===== src/rtl/fir_pkg.sv =====
// -----------------------------------------------------------------------------
// fir_pkg
// Shared definitions for the FIR blocks: default widths, the serial MAC state
// encoding and the truncating multiply-accumulate used by both the tap chain
// and the serial engine.
// -----------------------------------------------------------------------------
package fir_pkg;

  localparam int unsigned FIR_N     = 32;
  localparam int unsigned FIR_TAPS  = 8;
  // Working width of the MAC helper; callers cast the result down to N bits,
  // which gives the per-product truncation and mod 2^N wrap (N <= 64).
  localparam int unsigned FIR_MAC_W = 64;

  typedef enum logic [1:0] {
    IDLE = 2'd0,
    MAC  = 2'd1,
    OUT  = 2'd2
  } fir_mac_state_t;

  function automatic logic [FIR_MAC_W-1:0] fir_mac(
    input logic [FIR_MAC_W-1:0] acc,
    input logic [FIR_MAC_W-1:0] b,
    input logic [FIR_MAC_W-1:0] x
  );
    return acc + b * x;
  endfunction

endpackage


===== src/rtl/fir_serial_mac_if.sv =====
// -----------------------------------------------------------------------------
// fir_serial_mac_if
// Sample input, coefficient write port and result output of fir_serial_mac.
//   x_in/x_valid/x_ready         : sample handshake (source -> engine)
//   coef_we/coef_addr/coef_data  : coefficient write, coef_err flags a drop
//   y_out/y_valid/y_ready        : result handshake (engine -> consumer)
// master = the environment driving samples/coefficients and consuming y,
// slave  = the filter engine.
// -----------------------------------------------------------------------------
interface fir_serial_mac_if #(
  parameter int unsigned N    = 32,
  parameter int unsigned TAPS = 8
);
  localparam int unsigned AW = $clog2(TAPS);

  logic [N-1:0]  x_in;
  logic          x_valid;
  logic          x_ready;
  logic          coef_we;
  logic [AW-1:0] coef_addr;
  logic [N-1:0]  coef_data;
  logic          coef_err;
  logic [N-1:0]  y_out;
  logic          y_valid;
  logic          y_ready;

  modport master (
    output x_in, x_valid, coef_we, coef_addr, coef_data, y_ready,
    input  x_ready, coef_err, y_out, y_valid
  );

  modport slave (
    input  x_in, x_valid, coef_we, coef_addr, coef_data, y_ready,
    output x_ready, coef_err, y_out, y_valid
  );
endinterface


===== src/rtl/fir_sample_ring.sv =====
// -----------------------------------------------------------------------------
// fir_sample_ring
// Circular sample history for the serial FIR engine.
//   clk, rst  : clock, asynchronous active-high reset (clears history, wr_ptr)
//   wr_en     : store wr_data at wr_ptr and advance the pointer
//   wr_data   : sample to store
//   rd_k      : tap index k
//   rd_data   : hist[(p - k) mod TAPS], p = slot most recently written
// -----------------------------------------------------------------------------
module fir_sample_ring #(
  parameter int unsigned N    = 32,
  parameter int unsigned TAPS = 8,
  localparam int unsigned AW  = $clog2(TAPS)
) (
  input  logic          clk,
  input  logic          rst,
  input  logic          wr_en,
  input  logic [N-1:0]  wr_data,
  input  logic [AW-1:0] rd_k,
  output logic [N-1:0]  rd_data
);

  logic [N-1:0]  hist [TAPS];
  logic [AW-1:0] wr_ptr;
  logic [AW-1:0] last;
  logic [AW-1:0] rd_idx;

  always_ff @(posedge clk or posedge rst) begin
    if (rst) begin
      wr_ptr <= '0;
      for (int i = 0; i < TAPS; i++) hist[i] <= '0;
    end else if (wr_en) begin
      hist[wr_ptr] <= wr_data;
      wr_ptr       <= (wr_ptr == AW'(TAPS - 1)) ? '0 : wr_ptr + 1'b1;
    end
  end

  // The pointer has already moved past the newest sample, so step back one.
  // On underflow the AW-bit sum last + TAPS - k lands in 0..TAPS-1 even when
  // the intermediate value wraps, so no wider arithmetic is needed.
  always_comb begin
    last   = (wr_ptr == '0) ? AW'(TAPS - 1) : wr_ptr - 1'b1;
    rd_idx = (last >= rd_k) ? last - rd_k : last + AW'(TAPS) - rd_k;
  end

  assign rd_data = hist[rd_idx];

endmodule


===== src/rtl/fir_serial_mac.sv =====
// -----------------------------------------------------------------------------
// fir_serial_mac
// Time-multiplexed FIR: y[n] = sum_k b[k]*x[n-k], products truncated to N bits,
// sum mod 2^N. One MAC per cycle, TAPS+2 cycles per sample minimum.
//   clk, rst : clock, asynchronous active-high reset
//   bus      : fir_serial_mac_if.slave (sample in, coefficient write, y out)
//
//   state | meaning
//   IDLE  | x_ready=1, waiting for a sample; coefficient writes allowed
//   MAC   | one multiply-accumulate per cycle for k = 0..TAPS-1
//   OUT   | y_valid=1, y_out held until y_ready
// -----------------------------------------------------------------------------
module fir_serial_mac
  import fir_pkg::*;
#(
  parameter int unsigned N    = FIR_N,
  parameter int unsigned TAPS = FIR_TAPS
) (
  input logic             clk,
  input logic             rst,
  fir_serial_mac_if.slave bus
);

  localparam int unsigned AW = $clog2(TAPS);

  fir_mac_state_t state;
  logic [N-1:0]   coef [TAPS];
  logic [N-1:0]   acc;
  logic [N-1:0]   acc_next;
  logic [N-1:0]   hist_rd;
  logic [AW-1:0]  k;
  logic           accept;
  logic           last_tap;
  logic           coef_in_range;

  logic [N-1:0]   y_out_r;
  logic           y_valid_r;
  logic           x_ready_r;
  logic           coef_err_r;

  assign accept        = (state == IDLE) && bus.x_valid;
  assign last_tap      = (k == AW'(TAPS - 1));
  assign coef_in_range = (32'(bus.coef_addr) < TAPS);
  assign acc_next      = N'(fir_mac(FIR_MAC_W'(acc), FIR_MAC_W'(coef[k]),
                                    FIR_MAC_W'(hist_rd)));

  fir_sample_ring #(
    .N    (N),
    .TAPS (TAPS)
  ) u_ring (
    .clk     (clk),
    .rst     (rst),
    .wr_en   (accept),
    .wr_data (bus.x_in),
    .rd_k    (k),
    .rd_data (hist_rd)
  );

  always_ff @(posedge clk or posedge rst) begin
    if (rst) begin
      state      <= IDLE;
      k          <= '0;
      acc        <= '0;
      y_out_r    <= '0;
      y_valid_r  <= 1'b0;
      x_ready_r  <= 1'b1;
      coef_err_r <= 1'b0;
      for (int i = 0; i < TAPS; i++) coef[i] <= '0;
    end else begin
      coef_err_r <= 1'b0;
      // A write in IDLE lands at the same edge as a sample accept, so the
      // first MAC cycle already sees the new coefficient.
      if (bus.coef_we) begin
        if ((state == IDLE) && coef_in_range) coef[bus.coef_addr] <= bus.coef_data;
        else coef_err_r <= 1'b1;
      end

      case (state)
        IDLE: begin
          if (bus.x_valid) begin
            k         <= '0;
            acc       <= '0;
            x_ready_r <= 1'b0;
            state     <= MAC;
          end
        end
        MAC: begin
          acc <= acc_next;
          k   <= k + 1'b1;
          if (last_tap) begin
            y_out_r   <= acc_next;
            y_valid_r <= 1'b1;
            state     <= OUT;
          end
        end
        OUT: begin
          if (bus.y_ready) begin
            y_valid_r <= 1'b0;
            x_ready_r <= 1'b1;
            state     <= IDLE;
          end
        end
        default: state <= IDLE;
      endcase
    end
  end

  assign bus.x_ready  = x_ready_r;
  assign bus.y_valid  = y_valid_r;
  assign bus.y_out    = y_out_r;
  assign bus.coef_err = coef_err_r;

endmodule


===== src/flat_wrapper.sv =====
// flat-port wrapper written by rule: the top's interface ports become plain ports
module fir_serial_mac_flat import fir_pkg::*;
#(
  parameter int unsigned N    = FIR_N,
  parameter int unsigned TAPS = FIR_TAPS
)
  (clk, rst, bus_x_in, bus_x_valid, bus_coef_we, bus_coef_addr, bus_coef_data, bus_y_ready, bus_x_ready, bus_coef_err, bus_y_out, bus_y_valid);
  fir_serial_mac_if #(.N(N), .TAPS(TAPS)) bus_i ();
  input logic clk;
  input logic rst;
  input wire logic [$bits(bus_i.x_in)-1:0] bus_x_in;
  input wire logic [$bits(bus_i.x_valid)-1:0] bus_x_valid;
  input wire logic [$bits(bus_i.coef_we)-1:0] bus_coef_we;
  input wire logic [$bits(bus_i.coef_addr)-1:0] bus_coef_addr;
  input wire logic [$bits(bus_i.coef_data)-1:0] bus_coef_data;
  input wire logic [$bits(bus_i.y_ready)-1:0] bus_y_ready;
  output wire logic [$bits(bus_i.x_ready)-1:0] bus_x_ready;
  output wire logic [$bits(bus_i.coef_err)-1:0] bus_coef_err;
  output wire logic [$bits(bus_i.y_out)-1:0] bus_y_out;
  output wire logic [$bits(bus_i.y_valid)-1:0] bus_y_valid;
  assign bus_i.x_in = bus_x_in;
  assign bus_i.x_valid = bus_x_valid;
  assign bus_i.coef_we = bus_coef_we;
  assign bus_i.coef_addr = bus_coef_addr;
  assign bus_i.coef_data = bus_coef_data;
  assign bus_i.y_ready = bus_y_ready;
  assign bus_x_ready = bus_i.x_ready;
  assign bus_coef_err = bus_i.coef_err;
  assign bus_y_out = bus_i.y_out;
  assign bus_y_valid = bus_i.y_valid;
  fir_serial_mac #(.N(N), .TAPS(TAPS)) u_core (.clk(clk), .rst(rst), .bus(bus_i));
endmodule

===== config.mk =====
export PLATFORM = ihp-sg13g2
export DESIGN_NAME = fir_serial_mac_flat
export DESIGN_NICKNAME = d
export VERILOG_FILES = /design/src/rtl/fir_pkg.sv /design/src/rtl/fir_serial_mac_if.sv /design/src/rtl/fir_sample_ring.sv /design/src/rtl/fir_serial_mac.sv /design/src/flat_wrapper.sv
export SDC_FILE = /design/constraint.sdc
export NUM_CORES = 2
export LEC_CHECK = 0
export ABC_AREA = 1
export BUFFER_PORTS_ARGS = -buffer_cell sg13g2_buf_2
export CORE_MARGIN = 20
export CORE_UTILIZATION = 45
export CTS_BUF_LIST = sg13g2_buf_2 sg13g2_buf_4 sg13g2_buf_8
export DETAILED_ROUTE_END_ITERATION = 7
export GPL_TIMING_DRIVEN = 0
export SLEW_MARGIN = 15
export SYNTH_ARGS = -nofsm -noshare
export SYNTH_HDL_FRONTEND = slang
export SYNTH_HIERARCHICAL = 1
export SYNTH_SLANG_ARGS = --single-unit

===== constraint.sdc =====
create_clock -name clk -period 6 [get_ports clk]
set_input_delay 0.3 -clock clk [delete_from_list [all_inputs] [get_ports clk]]
set_output_delay 0.3 -clock clk [all_outputs]
set_load 0.03 [all_outputs]

==> impl_results.md <==
* Port buffer count at 105
* Crit-path max cell delay at 0.24 ns
* CP Data Arrival Time at approximately 6.1 ns
* YS warnings at 5
* Status: finished with violations
* Syn nets at between 6000 and 7000
* Vias per cell at 6.19
* Critical path class: reg2reg
* # fillers at 11450
* Vias at 46452
* Row count at 115
* Syn Area/Cell at 13.1 um2
* RR Startpoint: u_core/k[2]
* Ys flop type: dfrbpq_1
* Remaining DRCs at 0
* Worst Hold Class: in2reg
* IO Pins at 107
* PnR worst setup slack at approximately 0.12 ns
* Worst Hold Depth at 3
* Reg-to-reg endpoint: u_core/acc[30]
* First-pass DRT Iterations at 4
* Critical path's top delay family: XOR/XNOR gates
* CP Buf/Inv Count at 16
* CTS Buf Count at 92
* Routability congestion estimate at 0.470
* Required time worst endpoint at approximately 6.3 ns
* Slowest CP cell: dfrbpq_2
* Initial DRC count at between 2000 and 2500
* Place WS at -1.26 ns
* Die height at 479 um
* Initial antenna violation count at 0
* Headroom to the max-slew limit at between 80 and 90%
* DR WL/cell at 29.8 um
* End of the worst hold path: u_core/state[0]
* CTS Root Cell: buf_8
* Sequential fraction of the synthesis area at 33.2%
* Vias in the first global route at approximately 45000
* Largest net degree at the start of global routing at 17
* Total Routing Usage GR at 12.1%
* FF+latch count, synth at 587
* Distinct cell type count after synthesis at 34
* Top post-synthesis cells by area: dfrbpq_1, nand2_1, xor2_1
* Htree depth at 4
* CTS tree: done
* Proportion of layout cells with a drive suffix above 1 at a little over an eighth
* Routed Antenna Nets at 0
* Most frequent cell after synthesis: nand2_1
* Area Overhead vs Synth at 11.3%
* Tcrit/Tclk final at 97.9%
* Well Taps at 0
* Slew of the pin with the lowest slew margin at 0.393 ns
* Max-Cap Viols at 0
* Final Hold Vio Count at 0
* Final max-slew violation count at 0
* Setup violators final at 0
* CP most frequent cell: nand2_2
* Violated checks: fanout limit
* Worst setup EP type: register
* Startpoint types: register
* RSZ-0062 raised after global routing: true
* Final wirelength at 223 mm
* Total gr overflow at 0
* Mapped cell area at 86600 um2
* Most frequent cells after synthesis: nand2_1, o21ai_1, dfrbpq_1
* Top cell type's share of synthesized area at between 30% and 40%
* Hold Startpoint: bus_x_valid
* Worst reg2reg path depth at 57
* Skew final at slightly above 0.02 ns
* Initial core utilization at 45.5%
* Yosys top cell by area: dfrbpq_1
* Number of max-fanout violations in the final report at 1
* Worst Setup SP: u_core/k[2]
* Core area at 191000 um2
* Crit path max fanout at 8
* First-pass GRT wire length at 322 mm
* Achievable frequency at about 170 MHz
* Post-DP HPWL at 182 mm
* Fin crit period at 5.88 ns
* Fin nets at 7567
* Clk sink count at 587
* Worst-path clk slew at 0.03 ns
* Skew-Pair Late Insertion Delay at 0.41 ns
* Total die area at about 230000 um2
* CTS Buffer Depth at 3
* Mapped Cells at 6633
* Flop2flop setup slack at 0.12 ns
* Die W at 479 um
* # diodes at 0
## state kept, by name (all words and copies together), names as in the netlist, 2 cells and up
register              cells
u_core/acc               32
u_core/bus.y_out         32
u_core/coef             256
u_core/k                  3
u_core/state              2
u_core/u_ring/hist      256
u_core/u_ring/wr_ptr      3
## how the worst max path moves through the flow
stage	cells after the start	end	slack, ns
after global routing	53	u_core/bus.y_out[31]	-0.29
after detailed placement	63	u_core/bus.y_out[26]	-1.26
after floorplan	1	u_core/u_ring/hist[0]	1.12
final	57	u_core/acc[30]	0.12
after CTS	52	u_core/bus.y_out[31]	0.005
after global placement	2	u_core/u_ring/hist[141]	-0.93
## per-layer routing
layer | vias up | global-route usage [%] | wire length, um
Metal1 | 23286 | - | -
Metal2 | 21728 | 27.0 | 107000
Metal3 | 1401 | 21.2 | 105000
Metal4 | 37 | 0.374 | 10200
Metal5 | - | 0.188 | 1070
## worst register-to-register path: cells and delay by family (launching register included)
kind            cells  stage delay, ns
compound gates      3            0.32
xor+xnor           15            2.26
buf+inv            16            1.33
flops               1            0.24
simple gates       23            1.59
## area by class of cell
type	count	area, um2	area share [%]
Buffer	354	4950	5.14
Multi-Input combinational cell	5211	50700	52.6
Sequential cell	587	28800	29.8
Timing Repair Buffer	780	6790	7.04
Inverter	469	2820	2.93
Clock inverter	3	32.7	0.0339
Clock buffer	98	2310	2.40
## per-stage QoR
step           cells  cell area (um2)  utilization (%)  hold slack [ns]  TNS, ns
6_report        7502            96400             50.6            0.193        0
5_1_grt         7502            96400             50.6           0.0856    -3.23
4_1_cts         7273            93300             49.0           0.0554        0
3_5_place_dp    7134            90400             47.5            0.278   -27.93
3_3_place_gp    6738            87600             46.0            0.275  -203.24
2_1_floorplan   6633            86600                -            0.266        0
## placed cells by master, fill, tap and decap left out
| master | count |
|---|---|
| buf_1 | 729 |
| nand2_2 | 284 |
| dfrbpq_1 | 584 |
| inv_2 | 18 |
| buf_2 | 230 |
| dlygate4sd3_1 | 2 |
| inv_4 | 14 |
| nor2b_1 | 159 |
| inv_1 | 430 |
| nor3_1 | 7 |
| mux2_1 | 3 |
| dfrbpq_2 | 3 |
| a21oi_1 | 277 |
| nand2b_1 | 336 |
| nand3_1 | 464 |
| buf_8 | 166 |
| nor2_1 | 517 |
| inv_8 | 7 |
| nand2b_2 | 78 |
| and2_1 | 89 |
| nor2b_2 | 10 |
| a21oi_2 | 40 |
| buf_4 | 66 |
| nand4_1 | 6 |
| a21o_1 | 113 |
| buf_16 | 39 |
| xnor2_1 | 388 |
| nor2_2 | 40 |
| nand3b_1 | 16 |
| or2_1 | 8 |
| and2_2 | 1 |
| a22oi_1 | 57 |
| xor2_1 | 456 |
| a221oi_1 | 11 |
| inv_16 | 3 |
| nand2_1 | 1202 |
| o21ai_1 | 649 |
## cells by family (layout without fill, tap and decap cells)
family | after synthesis | in the layout | share of synthesized area, %
buffers and inverters | 835 | 1704 | 8.82
multiplexers | 3 | 3 | 0.0629
AO/OA/AOI/OAI | 1147 | 1147 | 12.7
AND/OR/NAND/NOR | 3217 | 3217 | 31.0
XOR/XNOR | 844 | 844 | 14.1
flip-flops | 587 | 587 | 33.2
## repair_timing
item                       4_1_cts  5_1_grt
setup buffers                   40      255
hold buffers                     2        0
pin swaps                       16      219
hold endpoints to repair         2        0
setup endpoints to repair       38       24
resized for setup               72      275
Power is not shown: default switching activity piles up to over one toggle a cycle in this logic, so the estimate is an artifact.
